===== src/rtl/bit_clock_ctrl_if.sv =====
// Bundle of the edge-detector inputs, the operator controls and the
// recovered-clock outputs of the bit clock controller.
interface bit_clock_ctrl_if;
    logic        edge_valid;
    logic [15:0] edge_interval;
    logic        start;
    logic        type_toggle;
    logic [15:0] period;
    logic        period_valid;
    logic        datapath_clr;
    logic        locked;
    logic        type_sel;
    logic [2:0]  state;

    // Stimulus side: edge detector plus operator controls.
    modport master (
        output edge_valid, edge_interval, start, type_toggle,
        input  period, period_valid, datapath_clr, locked, type_sel, state
    );

    // Controller side.
    modport slave (
        input  edge_valid, edge_interval, start, type_toggle,
        output period, period_valid, datapath_clr, locked, type_sel, state
    );
endinterface


===== src/rtl/bit_clock_ctrl.sv =====
// Bit clock recovery controller: acquires the shortest edge interval as the
// bit period, tracks it until enough consistent edges arrive, then holds lock
// while nudging the period by one clock per edge. Repeated short edges or a
// long silence declare loss and restart acquisition automatically.
module bit_clock_ctrl #(
    parameter logic [15:0] MIN_PERIOD = 16'd4,
    parameter int          ACQ_EDGES  = 16,
    parameter int          LOCK_EDGES = 8,
    parameter int          TOL        = 2,
    parameter int          MISS_MAX   = 3,
    parameter logic [15:0] TIMEOUT    = 16'd65535
) (
    input logic              clk_300M,
    input logic              rst_n,
    bit_clock_ctrl_if.slave  bus
);

    typedef enum logic [2:0] {
        ST_IDLE    = 3'd0,
        ST_ACQUIRE = 3'd1,
        ST_TRACK   = 3'd2,
        ST_LOCKED  = 3'd3,
        ST_LOST    = 3'd4
    } state_t;

    localparam logic [15:0] ACQ_N  = ACQ_EDGES[15:0];
    localparam logic [15:0] LOCK_N = LOCK_EDGES[15:0];
    localparam logic [15:0] MISS_N = MISS_MAX[15:0];
    localparam logic [16:0] TOL17  = TOL[16:0];

    state_t      state_q;
    logic [15:0] period_q;
    logic        period_valid_q;
    logic        locked_q;
    logic        datapath_clr_q;
    logic        type_sel_q;
    logic [15:0] min_reg;
    logic [15:0] acq_cnt;
    logic [15:0] good_cnt;
    logic [15:0] miss_cnt;
    logic [15:0] idle_cnt;

    // Lower tolerance bound, clamped at zero.
    function automatic logic [16:0] lo_bound(input logic [15:0] p);
        logic [16:0] t;
        if ({1'b0, p} < TOL17) t = 17'd0;
        else                   t = {1'b0, p} - TOL17;
        return t;
    endfunction

    // Upper tolerance bound, clamped to the 16-bit range.
    function automatic logic [16:0] hi_bound(input logic [15:0] p);
        logic [16:0] t;
        t = {1'b0, p} + TOL17;
        if (t > 17'h0FFFF) t = 17'h0FFFF;
        return t;
    endfunction

    logic        accept;
    logic [16:0] ivl17;
    logic [16:0] lo;
    logic [16:0] hi;
    logic        short_edge;
    logic [15:0] min_next;
    logic [16:0] idle_inc;
    logic        timeout_hit;

    // Glitch-filtered edge, window tests and the silence detector.
    assign accept      = bus.edge_valid && (bus.edge_interval >= MIN_PERIOD);
    assign ivl17       = {1'b0, bus.edge_interval};
    assign lo          = lo_bound(period_q);
    assign hi          = hi_bound(period_q);
    assign short_edge  = accept && (ivl17 < lo);
    assign min_next    = (accept && (bus.edge_interval < min_reg)) ? bus.edge_interval : min_reg;
    assign idle_inc    = {1'b0, idle_cnt} + 17'd1;
    // An edge in the same cycle always resets the silence count instead.
    assign timeout_hit = !bus.edge_valid && (idle_inc >= {1'b0, TIMEOUT});

    // Main state machine with all of its registered outputs and counters.
    always_ff @(posedge clk_300M or negedge rst_n) begin
        if (!rst_n) begin
            state_q        <= ST_IDLE;
            period_q       <= 16'hFFFF;
            period_valid_q <= 1'b0;
            locked_q       <= 1'b0;
            datapath_clr_q <= 1'b0;
            min_reg        <= 16'hFFFF;
            acq_cnt        <= 16'd0;
            good_cnt       <= 16'd0;
            miss_cnt       <= 16'd0;
            idle_cnt       <= 16'd0;
        end else begin
            datapath_clr_q <= 1'b0;
            if (bus.start || (state_q == ST_LOST)) begin
                // Restart acquisition: an explicit start wins over any other
                // event, and LOST falls through here after its single cycle.
                state_q        <= ST_ACQUIRE;
                datapath_clr_q <= 1'b1;
                period_valid_q <= 1'b0;
                locked_q       <= 1'b0;
                min_reg        <= 16'hFFFF;
                acq_cnt        <= 16'd0;
                good_cnt       <= 16'd0;
                miss_cnt       <= 16'd0;
                idle_cnt       <= 16'd0;
            end else if (state_q != ST_IDLE) begin
                if (bus.edge_valid)           idle_cnt <= 16'd0;
                else if (idle_cnt != 16'hFFFF) idle_cnt <= idle_cnt + 16'd1;

                if (timeout_hit) begin
                    state_q        <= ST_LOST;
                    period_valid_q <= 1'b0;
                    locked_q       <= 1'b0;
                end else if (accept) begin
                    case (state_q)
                        ST_ACQUIRE: begin
                            acq_cnt <= acq_cnt + 16'd1;
                            min_reg <= min_next;
                            if ((acq_cnt + 16'd1) == ACQ_N) begin
                                state_q        <= ST_TRACK;
                                period_q       <= min_next;
                                period_valid_q <= 1'b1;
                                good_cnt       <= 16'd0;
                            end
                        end
                        ST_TRACK: begin
                            if (short_edge) begin
                                period_q <= bus.edge_interval;
                                good_cnt <= 16'd0;
                            end else begin
                                good_cnt <= good_cnt + 16'd1;
                                if ((good_cnt + 16'd1) == LOCK_N) begin
                                    state_q  <= ST_LOCKED;
                                    locked_q <= 1'b1;
                                    miss_cnt <= 16'd0;
                                end
                            end
                        end
                        ST_LOCKED: begin
                            if (short_edge) begin
                                miss_cnt <= miss_cnt + 16'd1;
                                if ((miss_cnt + 16'd1) == MISS_N) begin
                                    state_q        <= ST_LOST;
                                    period_valid_q <= 1'b0;
                                    locked_q       <= 1'b0;
                                end
                            end else begin
                                miss_cnt <= 16'd0;
                                // Long intervals are multi-bit runs and leave the period alone.
                                if ((ivl17 <= hi) && (bus.edge_interval != period_q)) begin
                                    if (bus.edge_interval > period_q) period_q <= period_q + 16'd1;
                                    else                              period_q <= period_q - 16'd1;
                                end
                            end
                        end
                        default: ;
                    endcase
                end
            end
        end
    end

    // Output clock type flips on every key press, whatever the state.
    always_ff @(posedge clk_300M or negedge rst_n) begin
        if (!rst_n)               type_sel_q <= 1'b0;
        else if (bus.type_toggle) type_sel_q <= ~type_sel_q;
    end

    assign bus.state        = state_q;
    assign bus.period       = period_q;
    assign bus.period_valid = period_valid_q;
    assign bus.locked       = locked_q;
    assign bus.datapath_clr = datapath_clr_q;
    assign bus.type_sel     = type_sel_q;

endmodule


===== src/flat_wrapper.sv =====
// flat-port wrapper written by rule: the top's interface ports become plain ports
module bit_clock_ctrl_flat 
#(
    parameter logic [15:0] MIN_PERIOD = 16'd4,
    parameter int          ACQ_EDGES  = 16,
    parameter int          LOCK_EDGES = 8,
    parameter int          TOL        = 2,
    parameter int          MISS_MAX   = 3,
    parameter logic [15:0] TIMEOUT    = 16'd65535
)
  (clk_300M, rst_n, bus_edge_valid, bus_edge_interval, bus_start, bus_type_toggle, bus_period, bus_period_valid, bus_datapath_clr, bus_locked, bus_type_sel, bus_state);
  bit_clock_ctrl_if bus_i ();
  input logic clk_300M;
  input logic rst_n;
  input wire logic [$bits(bus_i.edge_valid)-1:0] bus_edge_valid;
  input wire logic [$bits(bus_i.edge_interval)-1:0] bus_edge_interval;
  input wire logic [$bits(bus_i.start)-1:0] bus_start;
  input wire logic [$bits(bus_i.type_toggle)-1:0] bus_type_toggle;
  output wire logic [$bits(bus_i.period)-1:0] bus_period;
  output wire logic [$bits(bus_i.period_valid)-1:0] bus_period_valid;
  output wire logic [$bits(bus_i.datapath_clr)-1:0] bus_datapath_clr;
  output wire logic [$bits(bus_i.locked)-1:0] bus_locked;
  output wire logic [$bits(bus_i.type_sel)-1:0] bus_type_sel;
  output wire logic [$bits(bus_i.state)-1:0] bus_state;
  assign bus_i.edge_valid = bus_edge_valid;
  assign bus_i.edge_interval = bus_edge_interval;
  assign bus_i.start = bus_start;
  assign bus_i.type_toggle = bus_type_toggle;
  assign bus_period = bus_i.period;
  assign bus_period_valid = bus_i.period_valid;
  assign bus_datapath_clr = bus_i.datapath_clr;
  assign bus_locked = bus_i.locked;
  assign bus_type_sel = bus_i.type_sel;
  assign bus_state = bus_i.state;
  bit_clock_ctrl #(.MIN_PERIOD(MIN_PERIOD), .ACQ_EDGES(ACQ_EDGES), .LOCK_EDGES(LOCK_EDGES), .TOL(TOL), .MISS_MAX(MISS_MAX), .TIMEOUT(TIMEOUT)) u_core (.clk_300M(clk_300M), .rst_n(rst_n), .bus(bus_i));
endmodule

===== config.mk =====
export PLATFORM = asap7
export DESIGN_NAME = bit_clock_ctrl_flat
export DESIGN_NICKNAME = d
export VERILOG_FILES = /design/src/rtl/bit_clock_ctrl_if.sv /design/src/rtl/bit_clock_ctrl.sv /design/src/flat_wrapper.sv
export SDC_FILE = /design/constraint.sdc
export NUM_CORES = 1
export LEC_CHECK = 0
export ABC_AREA = 1
export ABC_CLOCK_PERIOD_IN_PS = 664
export BUFFER_PORTS_ARGS = -buffer_cell BUFx2_ASAP7_75t_R
export CORE_MARGIN = 1
export CORE_UTILIZATION = 55
export CORNER = BC
export CTS_BUF_LIST = BUFx2_ASAP7_75t_R BUFx4_ASAP7_75t_R BUFx8_ASAP7_75t_R
export DETAILED_ROUTE_END_ITERATION = 12
export PLACE_DENSITY = 0.76
export SLEW_MARGIN = 10
export SYNTH_ARGS = -nofsm -noshare
export SYNTH_HDL_FRONTEND = slang
export SYNTH_SLANG_ARGS = --single-unit

===== constraint.sdc =====
# times in ps, capacitances in fF
create_clock -name clk_300M -period 664 [get_ports clk_300M]
set_input_delay 66.4 -clock clk_300M [delete_from_list [all_inputs] [get_ports clk_300M]]
set_output_delay 66.4 -clock clk_300M [all_outputs]
set_load 1 [all_outputs]

After elaboration in Yosys (flattened, before gate mapping):

Cells that the tools add are included.

* register bits: 103
* latch bits: 0
* bits in writable memories: 0
* ROM bits: 0
* bits of input ports: 21
* output and inout port bits: 23
* memories: 0

* $add $sub $neg: 9
* multipliers: 0
* div/mod/pow operators: 0
* magnitude comparators: 8
* eq/ne operators: 22
* shift operators: 0
* mux-type cells: 64
* bitwise operators: 3
* reductions and logical operators: 27

Operator list (number)
* 16-bit 2-to-1 mux: 33
* 16-bit by 1-bit adder with 16-bit output (second input constant): 5
* 16-bit one-hot mux with 2 select lines: 2
* 16-bit one-hot mux with 3 select lines: 1
* 17-bit 2-to-1 mux: 2
* 3-bit 2-to-1 mux: 9
* 3-bit nonzero test: 6
* 16-bit by 1-bit adder with 17-bit output (second input constant): 1
* 16-bit by 2-bit adder with 17-bit output (second input constant): 1
* 17-bit by 16-bit greater-or-equal comparator with 1-bit output (second input constant): 1
* 17-bit by 16-bit > comparator with 1-bit output (second input constant): 1
* 16-bit by 17-bit less-or-equal comparator with 1-bit output: 1
* 16-bit by 17-bit less-than comparator with 1-bit output: 1
* 16-bit by 2-bit subtractor with 17-bit output (second input constant): 1
* 16-bit by 2-bit == test with 1-bit output (second input constant): 1
* 16-bit by 4-bit == test with 1-bit output (second input constant): 1
* 16-bit by 5-bit == test with 1-bit output (second input constant): 1
* 16-bit by 3-bit greater-or-equal comparator with 1-bit output (second input constant): 1
* 16-bit > comparator: 1
* 16-bit less-than comparator: 1
* 16-bit by 2-bit less-than comparator with 1-bit output (second input constant): 1
* 16-bit inequality test: 1
* 16-bit inequality test (second input constant): 1
* 4-bit by 1-bit inequality test with 1-bit output (second input constant): 4
* other kinds (26): 55

Logic depth before layout (Yosys ltp):

* depth after elaboration: 10
* depth in mapped cells: 22
* depth with buffers taken out: 19

Worst setup path after synthesis:

No wires, ideal clock.

* path type: input to register
* from: in bus_edge_interval[14]
* to: reg u_core.period_q[12], in the netlist u_core.bus.period[12]
* data arrival time: 352.5 ps
* data required time: 648.9 ps
* path slack: 296.4 ps
* stages on the path: 18
* path buffers: 2
* path through: BUFx2 > XOR2x2 > NAND3x1 > INVx1 > NAND3x1 > NOR2x1 > NAND2x1 > OAI21x1 > BUFx2 > FAx1 > AOI21x1 > NAND2x1 > NAND2x1 > AOI21x1 > OAI21x1 > XOR2x2 > AOI21x1 > OAI21x1

* longest elaborated chain between the ends: 6

Ends and longest elaborated chain
* start: declaration: RTL line flat_wrapper.sv:16 `input wire logic [$bits(bus_i.edge_interval)-1:0] bus_edge_interval;`
* 16-bit by 3-bit greater-or-equal comparator with 1-bit output: RTL line bit_clock_ctrl.sv:69 `assign accept = bus.edge_valid && (bus.edge_interval >= MIN_PERIOD);`
* 1-bit logical AND: RTL line bit_clock_ctrl.sv:69
* 1-bit logical AND: RTL line bit_clock_ctrl.sv:74 `assign min_next = (accept && (bus.edge_interval < min_reg)) ? bus.edge_interval : min_reg;`
* 16-bit 2-to-1 mux: RTL line bit_clock_ctrl.sv:74
* 16-bit 2-to-1 mux: RTL line bit_clock_ctrl.sv:119 `if ((acq_cnt + 16'd1) == ACQ_N) begin`
* 16-bit one-hot mux with 3 select lines: RTL line bit_clock_ctrl.sv:115 `case (state_q)`
* end signal: assignment: RTL line bit_clock_ctrl.sv:121 `period_q <= min_next;`
* end signal: assignment: RTL line bit_clock_ctrl.sv:128 `period_q <= bus.edge_interval;`
* end signal: assignment: RTL line bit_clock_ctrl.sv:151 `if (bus.edge_interval > period_q) period_q <= period_q + 16'd1;`
* end: declaration: RTL line bit_clock_ctrl.sv:32 `logic [15:0] period_q;`

Parallel ways exist; a longest one is shown, timed or not. The select of a mux whose other input is x is not followed.
A chain may end at the register's enable or synchronous reset.

Worst setup path after layout:

* from: reg u_core.period_q[2], in the netlist u_core.bus.period[2]
* to: reg u_core.period_q[6], in the netlist u_core.bus.period[6]

* longest elaborated chain between the ends: 7

Ends and longest elaborated chain
* 16-bit by 2-bit adder with 17-bit output: RTL line bit_clock_ctrl.sv:54 `t = {1'b0, p} + TOL17;`
* 17-bit by 16-bit > comparator with 1-bit output: RTL line bit_clock_ctrl.sv:55 `if (t > 17'h0FFFF) t = 17'h0FFFF;`
* 17-bit 2-to-1 mux: RTL line bit_clock_ctrl.sv:55
* 16-bit by 17-bit less-or-equal comparator with 1-bit output: RTL line bit_clock_ctrl.sv:150 `if ((ivl17 <= hi) && (bus.edge_interval != period_q)) begin`
* 1-bit logical AND: RTL line bit_clock_ctrl.sv:150
* 2-bit by 1-bit inequality test with 1-bit output (no source line)
* 9-bit AND reduction (no source line)

Parallel ways exist; a longest one is shown, timed or not. The select of a mux whose other input is x is not followed.

==> impl_metrics.json <==
{
  "die_x_um": 18.6,
  "gr-usage-m2_pct": 25.9,
  "yosys.cell_types.count": 44,
  "synth_area_um2": 151,
  "drt-total-wl_mm": 2.85,
  "status": "completed",
  "clockBufferDepth": 2,
  "drc": 0,
  "track_usage_pct": 10.3,
  "ant_nets": 0,
  "die-area_um2": 344,
  "avgViaCountPerCell": 7.16,
  "start_util_pct": 55.4,
  "layout-area-overhead-vs-synth_pct": 5.87,
  "grt_max_degree": 57,
  "async_reset_ff_share_pct": 100,
  "fin_ws_ps": 216,
  "use_m4_pct": 1.84,
  "min_path_type": "primary input to register",
  "vias": 10540,
  "cap_violations": 0,
  "cts_resized": 0,
  "port_buffers": 43,
  "design_area_um2": 160,
  "yosysWarnings": 1,
  "htreeDepth": 3,
  "peakVddDrop_uv": 5080,
  "finalCritPeriodShare_pct": 67.5,
  "leakage_nw": 85.8,
  "antenna_cells": 0,
  "clock_tree.root_cell": "BUFx4",
  "grt.busiest_layer": "M2",
  "synth_top_flop_cell": "DFFASRHQNx1",
  "p_per_area_nw_per_um2": 10000,
  "clkLatencyLatePin_ps": 53,
  "cts_tree": "built",
  "hold_buffers": 0,
  "setup-tns-final_ps": 0,
  "worst_path_largest_cell_delay_ps": 74,
  "fp.dieH_um": 18.6,
  "drt_iter0_markers": 208,
  "rows": 61,
  "drv_slew": 0,
  "dp_slack_ps": 213,
  "postCtsSetupRepairBufs": 0,
  "avgSynthCellArea_um2": 0.122,
  "r2r_slack_ps": 216,
  "core_um2": 272,
  "final_nets": 1367,
  "cp-end-kind": "register",
  "synthCells": 1234,
  "dp.cells": 1456,
  "clk_pin_slew_ps": 26,
  "hold_viol_final": 0,
  "setup_violations": 0,
  "crit_path_top_delay_cell": "DFFASRHQNx1",
  "use_m3_pct": 20.6,
  "place_congestion": 0.605,
  "placed_area_um2": 158,
  "grt_pass1_vias": 9557,
  "wire_per_inst_um": 1.93,
  "firstDrtPassIters": 4,
  "cts_sinks": 103,
  "timing.critical_path.from_type": "register",
  "critPathKind": "register to register",
  "fin_crit_ps": 448,
  "fmax_mhz": 2230,
  "stdcell_count": 1472,
  "drive_gt1_share_pct": 21.0,
  "grt-ovfl-total": 0,
  "crit_required_ps": 701,
  "dp_hpwl_mm": 2.28,
  "io_pins": 44,
  "synth_seq_area_share_pct": 25.9,
  "fin_util_pct": 58.6,
  "arrival_ps": 485,
  "path_cells": "NOR2x2 -> AND2x2 -> NAND3x2 -> NOR3x2 -> NAND3x2 -> NAND2x1 -> NOR2x1 -> NOR2x1 -> NAND2x1 -> NOR2x1 -> NAND2x1 -> OR3x1 -> OAI21x1 -> AOI21x1 -> BUFx6f -> OAI21x1 -> OAI21x1",
  "cts_buffers": 9,
  "fin_skew_ps": 5.22,
  "cp_max_fo": 16,
  "tightest_slew_ps": 221,
  "grt_pass1_wl_mm": 4.65,
  "rsz0062_at_grt": "false",
  "ys_ff_latch": 103,
  "relSlewSlack_pct": 30.8
}
-- stage by stage --
| step | power, mW | hold slack, ps |
|---|---|---|
| 4_1_cts | 1.60 | 26.1 |
| 2_1_floorplan | 1.37 | 37.9 |
| 5_1_grt | 1.66 | 24.1 |
| 6_report | 1.60 | 27.8 |
| 3_3_place_gp | 1.46 | 38.8 |
| 3_5_place_dp | 1.47 | 39.0 |
-- synth_stat cells (3+ instances only) --
| master | n | area [um2] |
|---|---|---|
| OR4x1 | 7 | 0.714 |
| AND2x2 | 44 | 3.85 |
| NOR2x1 | 138 | 12.1 |
| AO22x1 | 21 | 2.76 |
| NAND3x1 | 29 | 4.65 |
| AND4x1 | 4 | 0.408 |
| OA211x2 | 3 | 0.350 |
| OAI22x1 | 29 | 4.23 |
| MAJx2 | 10 | 1.31 |
| BUFx2 | 32 | 2.33 |
| INVx1 | 180 | 7.87 |
| AO21x1 | 53 | 4.64 |
| XOR2x2 | 78 | 12.5 |
| AND3x1 | 38 | 3.32 |
| NOR2x2 | 6 | 0.875 |
| DFFASRHQNx1 | 103 | 39.0 |
| BUFx3 | 6 | 0.525 |
| OR2x2 | 7 | 0.612 |
| OA21x2 | 28 | 2.86 |
| BUFx6f | 5 | 0.729 |
| NAND2x2 | 9 | 1.31 |
| AO32x1 | 5 | 0.583 |
| OA22x2 | 10 | 1.46 |
| AOI21x1 | 65 | 7.58 |
| INVx2 | 12 | 0.700 |
| NAND2x1 | 177 | 15.5 |
| NOR3x1 | 10 | 1.60 |
| OAI21x1 | 86 | 10.0 |
| AOI22x1 | 10 | 1.46 |
| XNOR2x2 | 9 | 1.44 |
-- cell families after synthesis --
family | count (synthesis) | synth area share (%)
buffers and inverters | 242 | 8.73
adders and majority gates | 11 | 1.01
AOI/OAI and AO/OA | 313 | 24.2
xor gates and xnor gates | 88 | 9.38
other | 1 | 0.0290
and+or+nand+nor | 476 | 30.7
DFF | 103 | 25.9
-- area by class of cell --
cell class                      count  area, um2
Tie cell                          103       4.51
Sequential cell                   103       39.0
Tap cell                          122       3.56
Inverter                          195       8.81
Fill cell                        1509        113
Timing Repair Buffer               45       3.38
Clock inverter                      7      0.875
Clock buffer                        9      0.919
Multi-Input combinational cell    888       98.4
-- where the power goes --
group          leakage, nW  switching [mW]  internal (mW)  total, mW
combinational         73.5           0.698          0.494       1.19
sequential            11.1          0.0660          0.211      0.277
clock                 1.19          0.0879         0.0406      0.128
total                 85.8           0.852          0.746       1.60
-- path summary, 6_finish.rpt --
path / cells past startpoint / startpoint / endpoint
max reg2reg: 17 / u_core.bus.period[2]$_DFFE_PN1P_ / u_core.bus.period[6]$_DFFE_PN1P_
max in group asynchronous: 2 / rst_n / u_core.min_reg[13]$_DFFE_PN1P_
min: 2 / bus_type_toggle / u_core.bus.type_sel$_DFFE_PN0P_
max: 17 / u_core.bus.period[2]$_DFFE_PN1P_ / u_core.bus.period[6]$_DFFE_PN1P_
min reg2reg: 1 / u_core.good_cnt[8]$_DFFE_PN0P_ / u_core.good_cnt[8]$_DFFE_PN0P_
min in group asynchronous: 1 / rst_n / u_core.bus.period[15]$_DFFE_PN1P_
-- critical path, delay by kind of cell, from the launching register on --
family,cells,cell delay [ps]
flip-flops,1,74
AO/OA/AOI/OAI,4,69
AND/OR/NAND/NOR,12,248
buffers and inverters,1,29
-- layer usage --
metal,wire [um],share of wire (%)
M7,0,0
M2,1090,38
M5,54,1.9
M6,0,0
M4,295,10
M3,1400,49
-- layout by cell type, fill, tap and decap left out, types with 3 or more instances in the layout --
cell,instances
BUFx2,42
XOR2x2,78
MAJx2,10
OR4x1,7
NOR2x1,138
AOI22x1,10
AND3x1,38
OR2x2,7
BUFx4,9
NOR3x1,10
OAI21x1,86
DFFASRHQNx1,103
OA22x2,10
NAND2x1,177
OA21x2,28
NAND3x1,29
XNOR2x2,9
AO32x1,5
AND2x2,44
INVx4,4
AND4x1,4
NOR2x2,6
AOI21x1,65
AO22x1,21
OA211x2,3
OAI22x1,29
INVx1,180
NAND2x2,9
AO21x1,53
INVx2,13
TIEHIx1,103
Note: power is estimated with default switching activity, not from simulation.
